Note: the PDK is modified. The flow below ran on IHP SG13G2 with a modified .lib file, in which the cells' delays, pin capacitances and power were randomly rescaled. The results are therefore not those of the original IHP SG13G2. The other PDK files (.lef, .gds, wire RC) are unchanged.

**config.mk**
```make
export PLATFORM = ihp-sg13g2
export DESIGN_NAME = crossing_comparator
export DESIGN_NICKNAME = d
export VERILOG_FILES = /design/src/rtl/comp_pkg.sv /design/src/rtl/comp_channel.sv /design/src/rtl/crossing_comparator.sv
export SDC_FILE = /design/constraint.sdc
export NUM_CORES = 1
export LEC_CHECK = 0
export BUFFER_PORTS_ARGS = -buffer_cell sg13g2_buf_2
export CORE_MARGIN = 20
export CORE_UTILIZATION = 58
export CTS_CLUSTER_SIZE = 4
export DETAILED_ROUTE_END_ITERATION = 7
export HOLD_SLACK_MARGIN = 0.15
export LIB_FILES = /design/modified/sg13g2_stdcell_typ_1p20V_25C.lib
export PLACE_DENSITY = 0.78
export SETUP_SLACK_MARGIN = 0.4
export SLEW_MARGIN = 20
export SYNTH_ARGS = -nofsm -noshare
export SYNTH_HDL_FRONTEND = slang
export SYNTH_SLANG_ARGS = --single-unit
export TNS_END_PERCENT = 1
```
**constraint.sdc**
```tcl
create_clock -name Clock -period 8.02 [get_ports Clock]
set_clock_uncertainty 0.05 [all_clocks]
set_input_delay 2.406 -clock Clock [delete_from_list [all_inputs] [get_ports Clock]]
set_output_delay 2.406 -clock Clock [all_outputs]
set_load 0.02 [all_outputs]
```
**src/rtl/comp_pkg.sv**
```systemverilog
// Shared mode encodings and operand extension helper
// for the multi-channel crossing comparator.
package comp_pkg;

   localparam logic [1:0] MODE_GT = 2'b00;
   localparam logic [1:0] MODE_GE = 2'b01;
   localparam logic [1:0] MODE_EQ = 2'b10;
   localparam logic [1:0] MODE_LT = 2'b11;

   localparam int EXT_MAX = 64;

   // Extend a w-bit value (held in the low bits of v) to EXT_MAX+1 bits.
   function automatic logic [EXT_MAX:0] ext_val(
      input logic [EXT_MAX-1:0] v,
      input int                 w,
      input logic               sgn
   );
      logic [EXT_MAX:0] r;
      r = {1'b0, v};
      for (int i = 0; i <= EXT_MAX; i++) begin
         if (i >= w) r[i] = sgn & v[w-1];
      end
      return r;
   endfunction

endpackage

```
**src/rtl/comp_channel.sv**
```systemverilog
// One comparator channel: hysteresis next-state, edge
// pulses and the saturating rising-edge counter.
module comp_channel
   import comp_pkg::*;
#(
   parameter int W      = 20,
   parameter int CNT_W  = 16,
   parameter int SIGNED = 0
) (
   input  logic             clk,
   input  logic             rst,
   input  logic             v1,
   input  logic [1:0]       mode,
   input  logic             mode_chg,
   input  logic [W-1:0]     a,
   input  logic [W-1:0]     b,
   input  logic [W-1:0]     hyst,
   input  logic             clear_cnt,
   output logic             comp_out,
   output logic             rise,
   output logic             fall,
   output logic [CNT_W-1:0] cnt
);

   // One bit beyond W+1 keeps A+H and B+H exact in both encodings.
   localparam int XW = W + 2;

   logic signed [XW-1:0] ax;
   logic signed [XW-1:0] bx;
   logic signed [XW-1:0] hx;
   logic signed [XW-1:0] ah;
   logic signed [XW-1:0] bh;
   logic                 s;
   logic                 nxt;

   assign ax = signed'(XW'(ext_val(
      {{(EXT_MAX-W){1'b0}}, a}, W, SIGNED != 0)));
   assign bx = signed'(XW'(ext_val(
      {{(EXT_MAX-W){1'b0}}, b}, W, SIGNED != 0)));
   assign hx = signed'({2'b00, hyst});
   assign ah = ax + hx;
   assign bh = bx + hx;

   // Release bounds are chosen so Hyst=0 collapses to the plain compare.
   always_comb begin
      s   = mode_chg ? 1'b0 : comp_out;
      nxt = s;
      unique case (1'b1)
         (mode == MODE_GT): nxt = s ? !(ah <= bx) : (ax > bx);
         (mode == MODE_GE): nxt = s ? !(ah < bx) : (ax >= bx);
         (mode == MODE_LT): nxt = s ? !(ax >= bh) : (ax < bx);
         (mode == MODE_EQ): nxt = (ax == bx);
         default:           nxt = s;
      endcase
   end

   always_ff @(posedge clk or posedge rst) begin
      if (rst) begin
         comp_out <= 1'b0;
         rise     <= 1'b0;
         fall     <= 1'b0;
      end else if (v1) begin
         comp_out <= nxt;
         rise     <= !mode_chg & nxt & !comp_out;
         fall     <= !mode_chg & !nxt & comp_out;
      end else begin
         rise <= 1'b0;
         fall <= 1'b0;
      end
   end

   always_ff @(posedge clk or posedge rst) begin
      if (rst) begin
         cnt <= '0;
      end else if (clear_cnt) begin
         cnt <= '0;
      end else if (rise && (cnt != '1)) begin
         cnt <= cnt + 1'b1;
      end
   end

endmodule

```
**src/rtl/crossing_comparator.sv**
```systemverilog
// Multi-channel A/B crossing comparator: input register stage,
// valid pipeline and stored mode; per-channel logic in comp_channel.
module crossing_comparator
   import comp_pkg::*;
#(
   parameter int W      = 20,
   parameter int CH     = 4,
   parameter int CNT_W  = 16,
   parameter int SIGNED = 0
) (
   input  logic                Clock,
   input  logic                Reset,
   input  logic                In_valid,
   input  logic [1:0]          Mode,
   input  logic [W-1:0]        Hyst,
   input  logic [CH*W-1:0]     Comp_A,
   input  logic [CH*W-1:0]     Comp_B,
   input  logic                Clear_cnt,
   output logic                Out_valid,
   output logic [CH-1:0]       Comp_out,
   output logic [CH-1:0]       Rise,
   output logic [CH-1:0]       Fall,
   output logic [CH*CNT_W-1:0] Cross_cnt
);

   logic [CH*W-1:0] a1;
   logic [CH*W-1:0] b1;
   logic [W-1:0]    h1;
   logic [1:0]      mode1;
   logic [1:0]      mode_q;
   logic            chg1;
   logic            v1;

   always_ff @(posedge Clock or posedge Reset) begin
      if (Reset) begin
         a1     <= '0;
         b1     <= '0;
         h1     <= '0;
         mode1  <= MODE_GT;
         mode_q <= MODE_GT;
         chg1   <= 1'b0;
         v1     <= 1'b0;
      end else begin
         v1 <= In_valid;
         if (In_valid) begin
            a1     <= Comp_A;
            b1     <= Comp_B;
            h1     <= Hyst;
            mode1  <= Mode;
            chg1   <= (Mode != mode_q);
            mode_q <= Mode;
         end
      end
   end

   always_ff @(posedge Clock or posedge Reset) begin
      if (Reset) Out_valid <= 1'b0;
      else       Out_valid <= v1;
   end

   for (genvar i = 0; i < CH; i++) begin : g_ch
      comp_channel #(
         .W      (W),
         .CNT_W  (CNT_W),
         .SIGNED (SIGNED)
      ) u_ch (
         .clk       (Clock),
         .rst       (Reset),
         .v1        (v1),
         .mode      (mode1),
         .mode_chg  (chg1),
         .a         (a1[i*W +: W]),
         .b         (b1[i*W +: W]),
         .hyst      (h1),
         .clear_cnt (Clear_cnt),
         .comp_out  (Comp_out[i]),
         .rise      (Rise[i]),
         .fall      (Fall[i]),
         .cnt       (Cross_cnt[i*CNT_W +: CNT_W])
      );
   end

endmodule

```
**ihp-sg13g2_excerpts/config.mk**
```make
# Some lines of ihp-sg13g2/config.mk
# A value set with ?= is a default, which the design's own settings replace.
export DONT_USE_CELLS += \
sg13g2_lgcp_1 \
sg13g2_sighold \
sg13g2_slgcp_1 \
sg13g2_dfrbp_2
export MIN_ROUTING_LAYER    ?= Metal2
export MAX_ROUTING_LAYER    ?= Metal5
```
**ihp-sg13g2_excerpts/tech.lef**
```lef
# Some lines of ihp-sg13g2/lef/sg13g2_tech.lef
LAYER Metal1
  TYPE ROUTING ;
  DIRECTION HORIZONTAL ;
  PITCH 0.42 ;
  WIDTH 0.16 ;
END Metal1
LAYER Metal2
  TYPE ROUTING ;
  DIRECTION VERTICAL ;
  PITCH 0.48 ;
  WIDTH 0.20 ;
END Metal2
LAYER Metal3
  TYPE ROUTING ;
  DIRECTION HORIZONTAL ;
  PITCH 0.42 ;
  WIDTH 0.20 ;
END Metal3
LAYER Metal4
  TYPE ROUTING ;
  DIRECTION VERTICAL ;
  PITCH 0.48 ;
  WIDTH 0.20 ;
END Metal4
LAYER Metal5
  TYPE ROUTING ;
  DIRECTION HORIZONTAL ;
  PITCH 0.42 ;
  WIDTH 0.20 ;
END Metal5
# Some lines of ihp-sg13g2/lef/sg13g2_stdcell.lef
SITE CoreSite
  CLASS CORE ;
  SIZE 0.48 BY 3.78 ;
END CoreSite
```
**ihp-sg13g2_excerpts/setRC.tcl**
```tcl
# Some lines of ihp-sg13g2/setRC.tcl
# Resistance in kohm and capacitance in pF, per um of wire. Final timing uses extracted values instead.
set_layer_rc -layer Metal2 -resistance 2.53519E-03 -capacitance 1.69121E-04
set_layer_rc -layer Metal3 -resistance 1.54329E-03 -capacitance 1.82832E-04
set_layer_rc -layer Metal4 -resistance 6.31424E-04 -capacitance 1.66454E-04
set_layer_rc -layer Metal5 -resistance 6.84051E-04 -capacitance 8.57431E-05
set_wire_rc -signal -resistance 2.07259E-03 -capacitance 1.73072E-04
set_wire_rc -clock -resistance 2.48603E-03 -capacitance 1.44812E-04
```
**ihp-sg13g2_excerpts/modified/cells.lib**
```liberty
/* modified .lib (not the original values) */
/* An excerpt, not the whole library; the values are the modified ones that the flow read. It holds,
   for a selection of cell families, the type with the most total area after synthesis of run 1. It
   also covers part of the worst setup path after synthesis of run 1. Some of that path's arcs have
   their delay table, with only the index points near the path's slews and loads. The other tables
   are samples, cut to their first index points. Other cells, attributes and tables are omitted. */
/* /design/modified/sg13g2_stdcell_typ_1p20V_25C.lib (modified) */
library (sg13g2_stdcell_typ_1p20V_25C) {
  delay_model : table_lookup;
  capacitive_load_unit (1,pf);
  leakage_power_unit : "1pW";
  time_unit : "1ns";
  voltage_unit : "1V";
  nom_voltage : 1.2;
  power_lut_template (POWER_7x7ds1) {
    variable_1 : input_transition_time;
    variable_2 : total_output_net_capacitance;
  }
  lu_table_template (TIMING_DELAY_7x7ds1) {
    variable_1 : input_net_transition;
    variable_2 : total_output_net_capacitance;
  }
  power_lut_template (passive_POWER_7x1ds1) {
    variable_1 : input_transition_time;
  }
  cell (sg13g2_a21oi_1) {
    area : 9.072;
    cell_leakage_power : 89.2921;
    pin (Y) {
      direction : "output";
      function : "!((A1*A2)+B1)";
      max_capacitance : 0.3;
      timing () {
        related_pin : "A1";
        timing_sense : negative_unate;
        timing_type : combinational;
        cell_rise (TIMING_DELAY_7x7ds1) {
          index_1 ("0.0186, 0.0966, 0.174");
          index_2 ("0.001, 0.0234, 0.039");
          values ( \
            "0.0314298, 0.119731, 0.180053", \
            "0.048674, 0.141479, 0.202085", \
            "0.0581135, 0.159763, 0.22114" \
          );
        }
      }
    }
    pin (A1) {
      direction : "input";
      capacitance : 0.00235086;
      rise_capacitance : 0.00232902;
      fall_capacitance : 0.0023727;
    }
    pin (A2) {
      direction : "input";
      capacitance : 0.0023786;
      rise_capacitance : 0.00241474;
      fall_capacitance : 0.00234246;
    }
    pin (B1) {
      direction : "input";
      capacitance : 0.00224507;
      rise_capacitance : 0.00230006;
      fall_capacitance : 0.00219008;
    }
  }
  cell (sg13g2_and2_1) {
    area : 9.072;
    cell_leakage_power : 200.911;
    pin (X) {
      direction : "output";
      function : "(A*B)";
      max_capacitance : 0.3;
      timing () {
        related_pin : "A";
        timing_sense : positive_unate;
        timing_type : combinational;
        cell_rise (TIMING_DELAY_7x7ds1) {
          index_1 ("0.0186, 0.0966");
          index_2 ("0.001, 0.0234");
          values ( \
            "0.0563529, 0.11482", \
            "0.0837141, 0.143008" \
          );
        }
      }
    }
    pin (A) {
      direction : "input";
      capacitance : 0.00223745;
      rise_capacitance : 0.00223905;
      fall_capacitance : 0.00223585;
    }
    pin (B) {
      direction : "input";
      capacitance : 0.00223179;
      rise_capacitance : 0.00227876;
      fall_capacitance : 0.00218481;
    }
  }
  cell (sg13g2_buf_1) {
    area : 7.2576;
    cell_leakage_power : 119.142;
    pin (X) {
      direction : "output";
      function : "A";
      max_capacitance : 0.3;
      timing () {
        related_pin : "A";
        timing_sense : positive_unate;
        timing_type : combinational;
        cell_rise (TIMING_DELAY_7x7ds1) {
          index_1 ("0.0186, 0.0966, 0.174, 0.3294");
          index_2 ("0.001, 0.0234, 0.039");
          values ( \
            "0.0477129, 0.110702, 0.152535", \
            "0.0796553, 0.143259, 0.18516", \
            "0.0996365, 0.163948, 0.205769", \
            "0.127592, 0.194596, 0.236339" \
          );
        }
      }
    }
    pin (A) {
      direction : "input";
      capacitance : 0.00203705;
      rise_capacitance : 0.00206346;
      fall_capacitance : 0.00201065;
    }
  }
  cell (sg13g2_dfrbpq_1) {
    area : 48.9888;
    cell_leakage_power : 837.246;
    pin (Q) {
      direction : "output";
      function : "IQ";
      max_capacitance : 0.3;
      timing () {
        related_pin : "CLK";
        timing_sense : non_unate;
        timing_type : rising_edge;
        cell_rise (TIMING_DELAY_7x7ds1) {
          index_1 ("0.0186, 0.0966");
          index_2 ("0.001, 0.0234");
          values ( \
            "0.0890978, 0.126287", \
            "0.110513, 0.14803" \
          );
        }
      }
    }
    pin (CLK) {
      direction : "input";
      capacitance : 0.00321283;
      rise_capacitance : 0.00344445;
      fall_capacitance : 0.00294261;
      internal_power () {
        rise_power (passive_POWER_7x1ds1) {
          index_1 ("0.0186, 0.0966, 0.174");
          values ( \
            "0.00927931, 0.00895482, 0.008977" \
          );
        }
      }
    }
    pin (D) {
      direction : "input";
      capacitance : 0.00164676;
      rise_capacitance : 0.00163505;
      fall_capacitance : 0.00165848;
    }
    pin (RESET_B) {
      direction : "input";
      capacitance : 0.00590053;
      rise_capacitance : 0.00591204;
      fall_capacitance : 0.00589092;
    }
    ff (IQ,IQN) {
      clear : "RESET_B'";
      clocked_on : "CLK";
      next_state : "D";
    }
  }
  cell (sg13g2_inv_1) {
    area : 5.4432;
    cell_leakage_power : 103.325;
    pin (Y) {
      direction : "output";
      function : "!(A)";
      max_capacitance : 0.3;
      timing () {
        related_pin : "A";
        timing_sense : negative_unate;
        timing_type : combinational;
        cell_rise (TIMING_DELAY_7x7ds1) {
          index_1 ("0.0186, 0.0966");
          index_2 ("0.001, 0.0234, 0.039");
          values ( \
            "0.0183026, 0.0755582, 0.114042", \
            "0.0354517, 0.113367, 0.153384" \
          );
        }
      }
    }
    pin (A) {
      direction : "input";
      capacitance : 0.0025807;
      rise_capacitance : 0.00262728;
      fall_capacitance : 0.00253414;
    }
  }
  cell (sg13g2_mux2_1) {
    area : 18.144;
    cell_leakage_power : 283.29;
    pin (X) {
      direction : "output";
      function : "(!S*A0)+(S*A1)";
      max_capacitance : 0.3;
      timing () {
        related_pin : "A0";
        timing_sense : positive_unate;
        timing_type : combinational;
        cell_rise (TIMING_DELAY_7x7ds1) {
          index_1 ("0.0186, 0.0966, 0.174");
          index_2 ("0.001, 0.0234");
          values ( \
            "0.0614324, 0.116346", \
            "0.0890472, 0.144219", \
            "0.107839, 0.163705" \
          );
        }
      }
    }
    pin (A0) {
      direction : "input";
      capacitance : 0.00269713;
      rise_capacitance : 0.00273832;
      fall_capacitance : 0.00265594;
    }
    pin (A1) {
      direction : "input";
      capacitance : 0.00279807;
      rise_capacitance : 0.00283909;
      fall_capacitance : 0.00275705;
    }
    pin (S) {
      direction : "input";
      capacitance : 0.0048988;
      rise_capacitance : 0.00494369;
      fall_capacitance : 0.00485391;
    }
  }
  cell (sg13g2_nand2_1) {
    area : 7.2576;
    cell_leakage_power : 82.8705;
    pin (Y) {
      direction : "output";
      function : "!(A*B)";
      max_capacitance : 0.3;
      timing () {
        related_pin : "A";
        timing_sense : negative_unate;
        timing_type : combinational;
        cell_rise (TIMING_DELAY_7x7ds1) {
          index_1 ("0.0186, 0.0966, 0.174");
          index_2 ("0.001, 0.0234, 0.039");
          values ( \
            "0.0184016, 0.0703568, 0.105378", \
            "0.0354015, 0.104906, 0.141176", \
            "0.0438852, 0.132279, 0.172882" \
          );
        }
      }
    }
    pin (A) {
      direction : "input";
      capacitance : 0.00303023;
      rise_capacitance : 0.00307402;
      fall_capacitance : 0.00298643;
    }
    pin (B) {
      direction : "input";
      capacitance : 0.00312703;
      rise_capacitance : 0.00325083;
      fall_capacitance : 0.00300321;
    }
  }
  cell (sg13g2_nor2_1) {
    area : 7.2576;
    cell_leakage_power : 105.313;
    pin (Y) {
      direction : "output";
      function : "!(A+B)";
      max_capacitance : 0.3;
      timing () {
        related_pin : "A";
        timing_sense : negative_unate;
        timing_type : combinational;
        cell_rise (TIMING_DELAY_7x7ds1) {
          index_1 ("0.0186, 0.0966");
          index_2 ("0.001, 0.0234");
          values ( \
            "0.029783, 0.122771", \
            "0.0465835, 0.144868" \
          );
        }
      }
    }
    pin (A) {
      direction : "input";
      capacitance : 0.00279743;
      rise_capacitance : 0.00277121;
      fall_capacitance : 0.00282365;
    }
    pin (B) {
      direction : "input";
      capacitance : 0.00268554;
      rise_capacitance : 0.00275335;
      fall_capacitance : 0.00261771;
    }
  }
  cell (sg13g2_o21ai_1) {
    area : 9.072;
    cell_leakage_power : 168.431;
    pin (Y) {
      direction : "output";
      function : "!((A1+A2)*B1)";
      max_capacitance : 0.3;
      timing () {
        related_pin : "A1";
        timing_sense : negative_unate;
        timing_type : combinational;
        cell_fall (TIMING_DELAY_7x7ds1) {
          index_1 ("0.0186, 0.0966, 0.174");
          index_2 ("0.001, 0.0234");
          values ( \
            "0.0449524, 0.137142", \
            "0.0710158, 0.171258", \
            "0.0871894, 0.200109" \
          );
        }
      }
      internal_power () {
        related_pin : "B1";
        rise_power (POWER_7x7ds1) {
          index_1 ("0.0186, 0.0966, 0.174");
          index_2 ("0.001, 0.0234, 0.039");
          values ( \
            "0.00124282, 0.0016197, 0.00161411", \
            "0.00113027, 0.00144649, 0.00147509", \
            "0.00123908, 0.00134034, 0.0014404" \
          );
        }
      }
    }
    pin (A1) {
      direction : "input";
      capacitance : 0.00330412;
      rise_capacitance : 0.0033949;
      fall_capacitance : 0.00321334;
    }
    pin (A2) {
      direction : "input";
      capacitance : 0.00327379;
      rise_capacitance : 0.00345699;
      fall_capacitance : 0.00309059;
    }
    pin (B1) {
      direction : "input";
      capacitance : 0.00314544;
      rise_capacitance : 0.00323363;
      fall_capacitance : 0.00305725;
    }
  }
  cell (sg13g2_or2_1) {
    area : 9.072;
    cell_leakage_power : 110.299;
    pin (X) {
      direction : "output";
      function : "(A+B)";
      max_capacitance : 0.3;
      timing () {
        related_pin : "A";
        timing_sense : positive_unate;
        timing_type : combinational;
        cell_rise (TIMING_DELAY_7x7ds1) {
          index_1 ("0.0186, 0.0966, 0.174");
          index_2 ("0.001, 0.0234, 0.039");
          values ( \
            "0.0552394, 0.119894, 0.162459", \
            "0.0916598, 0.156827, 0.199444", \
            "0.115147, 0.181167, 0.223743" \
          );
        }
      }
    }
    pin (A) {
      direction : "input";
      capacitance : 0.00266625;
      rise_capacitance : 0.00265604;
      fall_capacitance : 0.00267645;
    }
    pin (B) {
      direction : "input";
      capacitance : 0.00248089;
      rise_capacitance : 0.00253688;
      fall_capacitance : 0.00242489;
    }
  }
  cell (sg13g2_xnor2_1) {
    area : 14.5152;
    cell_leakage_power : 253.197;
    pin (Y) {
      direction : "output";
      function : "!(A^B)";
      max_capacitance : 0.3;
      timing () {
        related_pin : "A";
        timing_sense : non_unate;
        timing_type : combinational;
        cell_rise (TIMING_DELAY_7x7ds1) {
          index_1 ("0.0186, 0.0966");
          index_2 ("0.001, 0.0234, 0.039");
          values ( \
            "0.0369893, 0.126762, 0.187916", \
            "0.0557177, 0.148636, 0.210038" \
          );
        }
      }
      internal_power () {
        related_pin : "B";
        rise_power (POWER_7x7ds1) {
          index_1 ("0.0186, 0.0966");
          index_2 ("0.001, 0.0234, 0.039");
          values ( \
            "0.00827285, 0.00823846, 0.00805078", \
            "0.00792217, 0.00808612, 0.00804628" \
          );
        }
      }
    }
    pin (A) {
      direction : "input";
      capacitance : 0.00601532;
      rise_capacitance : 0.00605083;
      fall_capacitance : 0.0059798;
    }
    pin (B) {
      direction : "input";
      capacitance : 0.00544449;
      rise_capacitance : 0.00546728;
      fall_capacitance : 0.0054217;
    }
  }
}
```
Results with the modified .lib:
### Word-level counts from Yosys, hierarchy flattened

Index checks and enable logic that the tools add are counted.

| word-level totals | value |
|---|---|
| input port bits | 186 |
| ROM bits | 0 |
| logic and storage cells | 153 |
| bits in writable memories | 0 |
| bits in latches | 0 |
| register bits | 261 |
| memories | 0 |
| output and inout port bits | 77 |

| cells by class | value |
|---|---|
| shifts and indexed selects | 0 |
| div/mod/pow operators | 0 |
| reductions and logical operators | 30 |
| $mul | 0 |
| mux-type cells | 36 |
| equal/unequal tests | 12 |
| order comparisons | 24 |
| bitwise operators | 16 |
| add/subtract/negate cells | 12 |

Operators with widths:

| kind | number |
|---|---|
| $add A20 B20 Y21 | 8 |
| $mux W16 | 8 |
| $le A22 B21 Y1 | 4 |
| $lt A22 B21 Y1 | 4 |
| $ge A20 B21 Y1 | 4 |
| $eq A20 B20 Y1 | 4 |
| $ge A20 B20 Y1 | 4 |
| $gt A20 B20 Y1 | 4 |
| $lt A20 B20 Y1 | 4 |
| $add A16 B1 Y16 const B | 4 |
| $ne A16 B16 Y1 const B | 4 |
| $mux W1 | 24 |
| $logic_not A1 Y1 | 21 |
| $and A1 B1 Y1 | 16 |
| $pmux W1 S4 | 4 |
| $reduce_bool A2 Y1 | 4 |
| $eq A2 B2 Y1 const B | 2 |
| $logic_and A1 B1 Y1 | 4 |
| $eq A2 B1 Y1 const B | 1 |
| $logic_not A2 Y1 | 1 |
| $ne A2 B2 Y1 | 1 |

### Longest topological paths before layout

Gate-level depths: netlist of run 1.

| depth | value |
|---|---|
| depth after elaboration | 9 |
| gate-level depth with buffers | 26 |

### By module

A second synthesis of run 1 with hierarchy kept.

| unflattened totals | value |
|---|---|
| cell total of the unflattened synthesis | 4114 |
| area, all modules | 53811.9 sq um |

Modules (own cells, without submodules):

| module | sequential area each (sq um) | cells each | instances | area each (sq um) |
|---|---|---|---|---|
| comp_channel | 930.8 | 930 | 4 | 10130.8 |
| crossing_comparator | 9062.9 | 394 | 1 | 13288.7 |

### Worst setup path after synthesis of run 1

Ideal clock, no wire load.

| timing path | value |
|---|---|
| path kind | input-to-reg |
| start point | input In_valid |
| end point | register h1[0] |
| setup time | 0.072 ns |
| data arrival time | 2.948 ns |
| setup slack | 4.950 ns |
| cell stages on the path | 5 |
| buffers on the path | 4 |
| cell sequence | buf_1 -> buf_1 -> buf_1 -> buf_1 -> o21ai_1 |

RTL lines:

| element | line | text |
|---|---|---|
| start: declaration | crossing_comparator.sv:13 | `input logic In_valid,` |
| end signal: assignment | crossing_comparator.sv:48 | `h1 <= Hyst;` |
| end: declaration | crossing_comparator.sv:28 | `logic [W-1:0] h1;` |

No word-level cell between the ends.

### Use of the excerpt's cells after synthesis of run 1

Instances and area:

| cell type | number | area (sq um) |
|---|---|---|
| dfrbpq_1 | 261 | 12786.1 |
| o21ai_1 | 437 | 3964.5 |
| xnor2_1 | 253 | 3672.3 |
| nand2_1 | 423 | 3070.0 |
| buf_1 | 361 | 2620.0 |
| nor2_1 | 348 | 2525.6 |
| a21oi_1 | 225 | 2041.2 |
| mux2_1 | 63 | 1143.1 |
| inv_1 | 167 | 909.0 |
| and2_1 | 69 | 626.0 |
| or2_1 | 55 | 499.0 |
| other types (25) | 1191 | 13712.4 |
| total | 3853 | 47569.1 |

### Cell delays on the worst setup path before layout of run 1

Ideal clock, no wire load.

| start of the path | value |
|---|---|
| path kind | input-to-reg |
| input arrival | 2.4060 ns |

Arc by arc:

| cell type | arc | transitions | input slew (ns) | output load (pF) | arc delay (ns) |
|---|---|---|---|---|---|
| buf_1 | A -> X | rise -> rise | 0.0000 | 0.0062 | 0.0547 |
| buf_1 | A -> X | rise -> rise | 0.0334 | 0.0144 | 0.0916 |
| buf_1 | A -> X | rise -> rise | 0.0657 | 0.0260 | 0.1374 |
| buf_1 | A -> X | rise -> rise | 0.1099 | 0.0340 | 0.1753 |
| o21ai_1 | A1 -> Y | rise -> fall | 0.1409 | 0.0017 | 0.0834 |

| end of the path | value |
|---|---|
| data arrival time | 2.9484 ns |
| required time | 7.8982 ns |
| setup slack | 4.9498 ns |

Results with the modified .lib:
==> results of run 1 <==
## cell usage in the layout, fill, tap and decap left out, types with 2 or more instances in the layout
cell	instances
a21o_1	67
a21oi_1	225
a21oi_2	2
a221oi_1	107
a22oi_1	70
and2_1	69
and3_1	34
and4_1	12
buf_1	282
buf_16	97
buf_2	262
dfrbpq_1	261
dlygate4sd3_1	12
inv_1	167
inv_2	4
mux2_1	63
nand2_1	423
nand2_2	2
nand2b_1	72
nand3_1	130
nand3b_1	20
nand4_1	84
nor2_1	348
nor2_2	2
nor2b_1	66
nor3_1	145
nor3_2	5
nor4_1	63
nor4_2	3
o21ai_1	437
or2_1	55
or3_1	37
or4_1	17
xnor2_1	253
xor2_1	140
## power breakdown
part	total, µW	internal [µW]	switching, µW
combinational	1400	531	873
clock	2400	1810	583
sequential	1670	1560	103
## logic make-up (layout without fill, tap and decap cells)
group,after synthesis,in the layout,synth area share
simple gates,1587,1587,0.291
compound gates,908,908,0.193
buf+inv,641,826,0.103
xor+xnor,393,393,0.120
flops,261,261,0.269
mux,63,63,0.0240
## state kept, by name (all words and copies together), names as in the netlist, 2 cells and up
register            flops
a1                     80
b1                     80
g_ch.u_ch.cnt          64
h1                     20
g_ch.u_ch.comp_out      4
g_ch.u_ch.fall          4
g_ch.u_ch.rise          4
mode_q                  2
## worst max-delay path: stages
cell and delay, ns:
buf_2 0.05, inv_1 0.03, buf_1 0.17, buf_1 0.24, buf_1 0.21, buf_1 0.20
buf_1 0.22, buf_1 0.27, buf_1 0.26
## layer usage
metal,global-route usage,vias to the layer above,part of all wire
Metal2,0.326,12200,0.49
Metal1,-,13600,-
Metal3,0.206,1135,0.44
Metal4,0.00578,19,0.071
Metal5,0,-,0.0013
## area by class of cell
| cell class | instances | area [µm²] |
|---|---|---|
| multi-input cells | 2951 | 29900 |
| fillers | 4238 | 28400 |
| flip-flops and latches | 261 | 12800 |
| repair buffers | 556 | 4620 |
| clock buffers | 99 | 4440 |
| inverters | 171 | 938 |
## path summary, 6_finish.rpt
path                                        from               endpoint  cells after the start
setup / recovery                           Reset                 a1[76]                      9
max in group Clock                      In_valid                 b1[49]                     11
min in group asynchronous                  Reset    g_ch[3].u_ch.cnt[4]                      3
hold / removal             g_ch[2].u_ch.comp_out  g_ch[2].u_ch.comp_out                      2
setup reg to reg                           h1[1]      g_ch[3].u_ch.fall                     20
hold reg to reg            g_ch[2].u_ch.comp_out  g_ch[2].u_ch.comp_out                      2
## metrics by stage
stage	std cells	setup slack, ns	total power [µW]
2_1_floorplan	3853	1.22	2790
3_3_place_gp	3927	3.82	3010
3_5_place_dp	3927	3.79	3040
4_1_cts	4038	4.11	5450
5_1_grt	4038	3.99	5700
6_report	4038	4.09	5470
## cells in the mapped netlist, types with 70 or more instances
cell        n
nand3_1   130
xor2_1    140
a22oi_1    70
dfrbpq_1  261
nand2_1   423
a21oi_1   225
xnor2_1   253
a221oi_1  107
nor2_1    348
nand4_1    84
o21ai_1   437
nand2b_1   72
inv_1     167
nor3_1    145
buf_1     361
==> impl_metrics.tcl, run 1 <==
set metrics [dict create \
    synth.distinct_cells 36 \
    end_kind "async pin" \
    num_vias 27000 \
    synth_ff_type "dfrbpq_1" \
    start_util 0.587 \
    htreeDepth 4 \
    die_y_um 326 \
    core_area_mm2 0.0811 \
    max_slew_margin 0.768 \
    clock-sinks 261 \
    whs_ns 0.148 \
    taps 0 \
    start_kind "input port" \
    required_ns 8.16 \
    antenna_found_initial 0 \
    tightest_slew_ns 0.583 \
    min_path_type "flip-flop to flip-flop" \
    setup_viol 0 \
    leakage_uw 2.76 \
    wl_metal3_mm 48.5 \
    ys_seq_area_frac 0.269 \
    grt_max_degree 17 \
    dr.pass1.iters 5 \
    synth_area_leader_cell "dfrbpq_1" \
    violations "fanout limit" \
    dieArea_mm2 0.107 \
    path_max_fanout 7 \
    ir_drop_v 0.00249 \
    fin_crit_ns 3.93 \
    ios 263 \
    rsz0062_at_grt "no" \
    syn_avg_cell_area_um2 12.3 \
    period_share 0.490 \
    wl_metal4_mm 7.79 \
    area_growth_pct 10.7 \
    max_cap_viol_count 0 \
    port_buffers 262 \
    wire_per_inst_um 27.4 \
    drive_above_1_share 0.0939 \
    clockBufferDepth 3 \
    cts-root-buf "buf_16" \
    syn_area_mm2 0.0476 \
    drv_fanout 1 \
    wirelength_mm 111 \
    cts_resized 0 \
    placed_area_mm2 0.0480 \
    grtUsageTotal 0.131 \
    power_density_mw_per_mm2 104 \
    gp_congestion 0.544 \
    dieWidth_um 326 \
    synthDominantCellAreaShare 0.269 \
    routed_via_density 6.70 \
    first_global_vias 25100 \
    cp.arrival_ns 4.07 \
    grt_overflow 0 \
    finalInstanceArea_mm2 0.0527 \
    status "finished with violations" \
    nets 4210 \
    place_hpwl_mm 87.3 \
    max_freq_ghz 0.255 \
    cts_buffers 83 \
    synth-seq-cells 261 \
    cts_tree "built" \
    rows 75 \
    reg2reg_setup_slack_ns 4.93 \
    clk_latency_ns 0.30 \
    grt_pass1_wl_mm 169 \
    ys.warnings.count 1 \
    diodes 0 \
    ant_nets 0 \
    synth_nets 4039 \
    cts_setup_buffers 0 \
    ctsHoldBuffers 12 \
    synth_cells 3853 \
    drt-initial-drc-count 1928 \
    clk_pin_slew_worst_paths_ns 0.02 \
    finalSetupTns_ns 0 \
    hold_viol_final 0 \
    worst-setup-path-type "input port to async pin" \
    metal2_length_mm 54.1 \
    drc_errors 0 \
    fin_util 0.649 \
    slew_violations 0 \
    synth.area.top_cells "dfrbpq_1 (27%), o21ai_1 (8.3%), xnor2_1 (7.7%)" \
]
Note: power is estimated with default switching activity, not from simulation.
==> run 2, diff against run 1 <==
--- a/config.mk
+++ b/config.mk
@@ -7,12 +7,12 @@
 export LEC_CHECK = 0
 export BUFFER_PORTS_ARGS = -buffer_cell sg13g2_buf_2
 export CORE_MARGIN = 20
-export CORE_UTILIZATION = 58
+export CORE_UTILIZATION = 56
 export CTS_CLUSTER_SIZE = 4
 export DETAILED_ROUTE_END_ITERATION = 7
 export HOLD_SLACK_MARGIN = 0.15
 export LIB_FILES = /design/modified/sg13g2_stdcell_typ_1p20V_25C.lib
-export PLACE_DENSITY = 0.78
+export PLACE_DENSITY = 0.79
 export SETUP_SLACK_MARGIN = 0.4
 export SLEW_MARGIN = 20
 export SYNTH_ARGS = -nofsm -noshare
==> constraint.sdc (replaced) <==
create_clock -name Clock -period 3.4 [get_ports Clock]
set_clock_uncertainty 0.05 [all_clocks]
set_input_delay 1.02 -clock Clock [delete_from_list [all_inputs] [get_ports Clock]]
set_output_delay 1.02 -clock Clock [all_outputs]
set_load 0.02 [all_outputs]
Results with the modified .lib:
==> run 2 against run 1 <==
Effect of this change: the flow still finishes with violations (fanout limit); combinational power increased by 140%; critical path type is now flip-flop to flip-flop; sequential cell count unchanged; design area is 0.28% higher; worst setup slack got worse by 3.5 ns; worst hold slack better by 0.00083 ns.
==> impl_metrics.tcl, run 2 (same netlist as run 1, synthesis figures left out) <==
set metrics [dict create \
    area_growth_pct 11.0 \
    placed_area_mm2 0.0481 \
    dieArea_mm2 0.110 \
    largest_registers "a1 x80, b1 x80, g_ch.u_ch.cnt x64" \
    port_buffers 262 \
    required_ns 3.57 \
    layout_common_cells "o21ai_1 (437), nand2_1 (423), nor2_1 (348)" \
    max_slew_margin 0.801 \
    path_max_fanout 8 \
    cp.arrival_ns 2.94 \
    antenna_found_initial 0 \
    slew_violations 0 \
    cts_tree "built" \
    grt_pass1_wl_mm 169 \
    reg2reg_setup_slack_ns 0.63 \
    start_util 0.569 \
    gp_congestion 0.543 \
    clock-sinks 261 \
    grtUsageTotal 0.126 \
    first_global_vias 25200 \
    htreeDepth 4 \
    die_y_um 331 \
    dr.pass1.iters 5 \
    cts-root-buf "buf_16" \
    grt_overflow 0 \
    num_vias 27100 \
    finalSetupTns_ns 0 \
    cts_buffers 83 \
    fin_util 0.632 \
    cts_resized 0 \
    place_hpwl_mm 88.1 \
    clk_pin_slew_worst_paths_ns 0.02 \
    ant_nets 0 \
    layout_commonest_cell "o21ai_1" \
    clk_latency_ns 0.30 \
    tightest_slew_ns 0.500 \
    leakage_uw 2.95 \
    violations "fanout limit" \
    wirelength_mm 110 \
    routed_via_density 6.70 \
    end_kind "flip-flop" \
    drt-initial-drc-count 1976 \
    drive_above_1_share 0.0965 \
    status "finished with violations" \
    start_kind "flip-flop" \
    min_path_type "flip-flop to flip-flop" \
    rsz0062_at_grt "no" \
    max_cap_viol_count 0 \
    diodes 0 \
    nets 4223 \
    taps 0 \
    clockBufferDepth 3 \
    worst-setup-path-type "flip-flop to flip-flop" \
    finalInstanceArea_mm2 0.0528 \
    power_density_mw_per_mm2 245 \
    core_area_mm2 0.0836 \
    period_share 0.816 \
    rows 76 \
    fillers 4454 \
    max_freq_ghz 0.361 \
    grt_max_degree 17 \
    ir_drop_v 0.00588 \
    fin_crit_ns 2.77 \
    setup_viol 0 \
    drv_fanout 1 \
    dieWidth_um 331 \
    drc_errors 0 \
    ios 263 \
    wire_per_inst_um 27.2 \
    hold_viol_final 0 \
]
-- run 2: final cells by class --
cell class	count	area [µm²]	share of cell area
timing repair buffer	569	4760	0.0902
multi-input combinational	2951	29900	0.566
inverter	171	943	0.0179
clock buffer	99	4440	0.0840
sequential	261	12800	0.242
-- run 2: power breakdown --
group | internal, µW | switching (µW)
sequential | 3690 | 236
combinational | 1260 | 2070
clock | 4280 | 1390
total | 9230 | 3700
-- run 2: worst max-delay path: stages (launching register included) --
cell and delay [ns]:
dfrbpq_1 0.15, buf_1 0.20, buf_2 0.19, buf_1 0.19
nand2_1 0.06, a221oi_1 0.12, a21o_1 0.11, nand3_1 0.08
a22oi_1 0.17, nor3_1 0.07, or4_1 0.23, and2_1 0.10
buf_1 0.12, o21ai_1 0.10, a221oi_1 0.05, o21ai_1 0.05
nand3b_1 0.13, a221oi_1 0.13, nor4_1 0.05, o21ai_1 0.09
nand3_1 0.11, and3_1 0.09, nor3_1 0.06
-- run 2: what timing repair did --
| action | in CTS | in global routing |
|---|---|---|
| setup buffers | 0 | 4 |
| endpoints found under the hold margin | 13 | 0 |
| hold buffers | 15 | 0 |
| setup endpoints to repair | 0 | 1 |
-- run 2: stage by stage --
step                      hold slack (ns)  std cells  setup WS (ns)  total power (µW)
after global placement              0.113       3933          0.811              7090
after CTS                           0.150       4047          0.622             12900
final                               0.148       4051          0.627             12900
after global routing                0.158       4051          0.404             13500
after floorplan                    0.0577       3853           1.13              6530
after detailed placement            0.118       3933          0.687              7160
-- run 2: per-layer routing --
metal / up-vias / routed length [µm] / global-route usage
Metal1: 13700 / - / -
Metal2: 12300 / 54500 / 0.311
Metal3: 1173 / 47300 / 0.193
Metal4: 15 / 8420 / 0.0126
Metal5: - / 114 / 0.000247
-- run 2: worst paths after layout --
path | from | endpoint | depth (start not counted)
max | h1[5] | g_ch[2].u_ch.comp_out | 22
min | g_ch[2].u_ch.cnt[5] | g_ch[2].u_ch.cnt[5] | 2
max reg2reg | h1[5] | g_ch[2].u_ch.comp_out | 22
min reg2reg | g_ch[2].u_ch.cnt[5] | g_ch[2].u_ch.cnt[5] | 2
max in group asynchronous | Reset | a1[56] | 6
min in group asynchronous | Reset | g_ch[3].u_ch.cnt[11] | 3
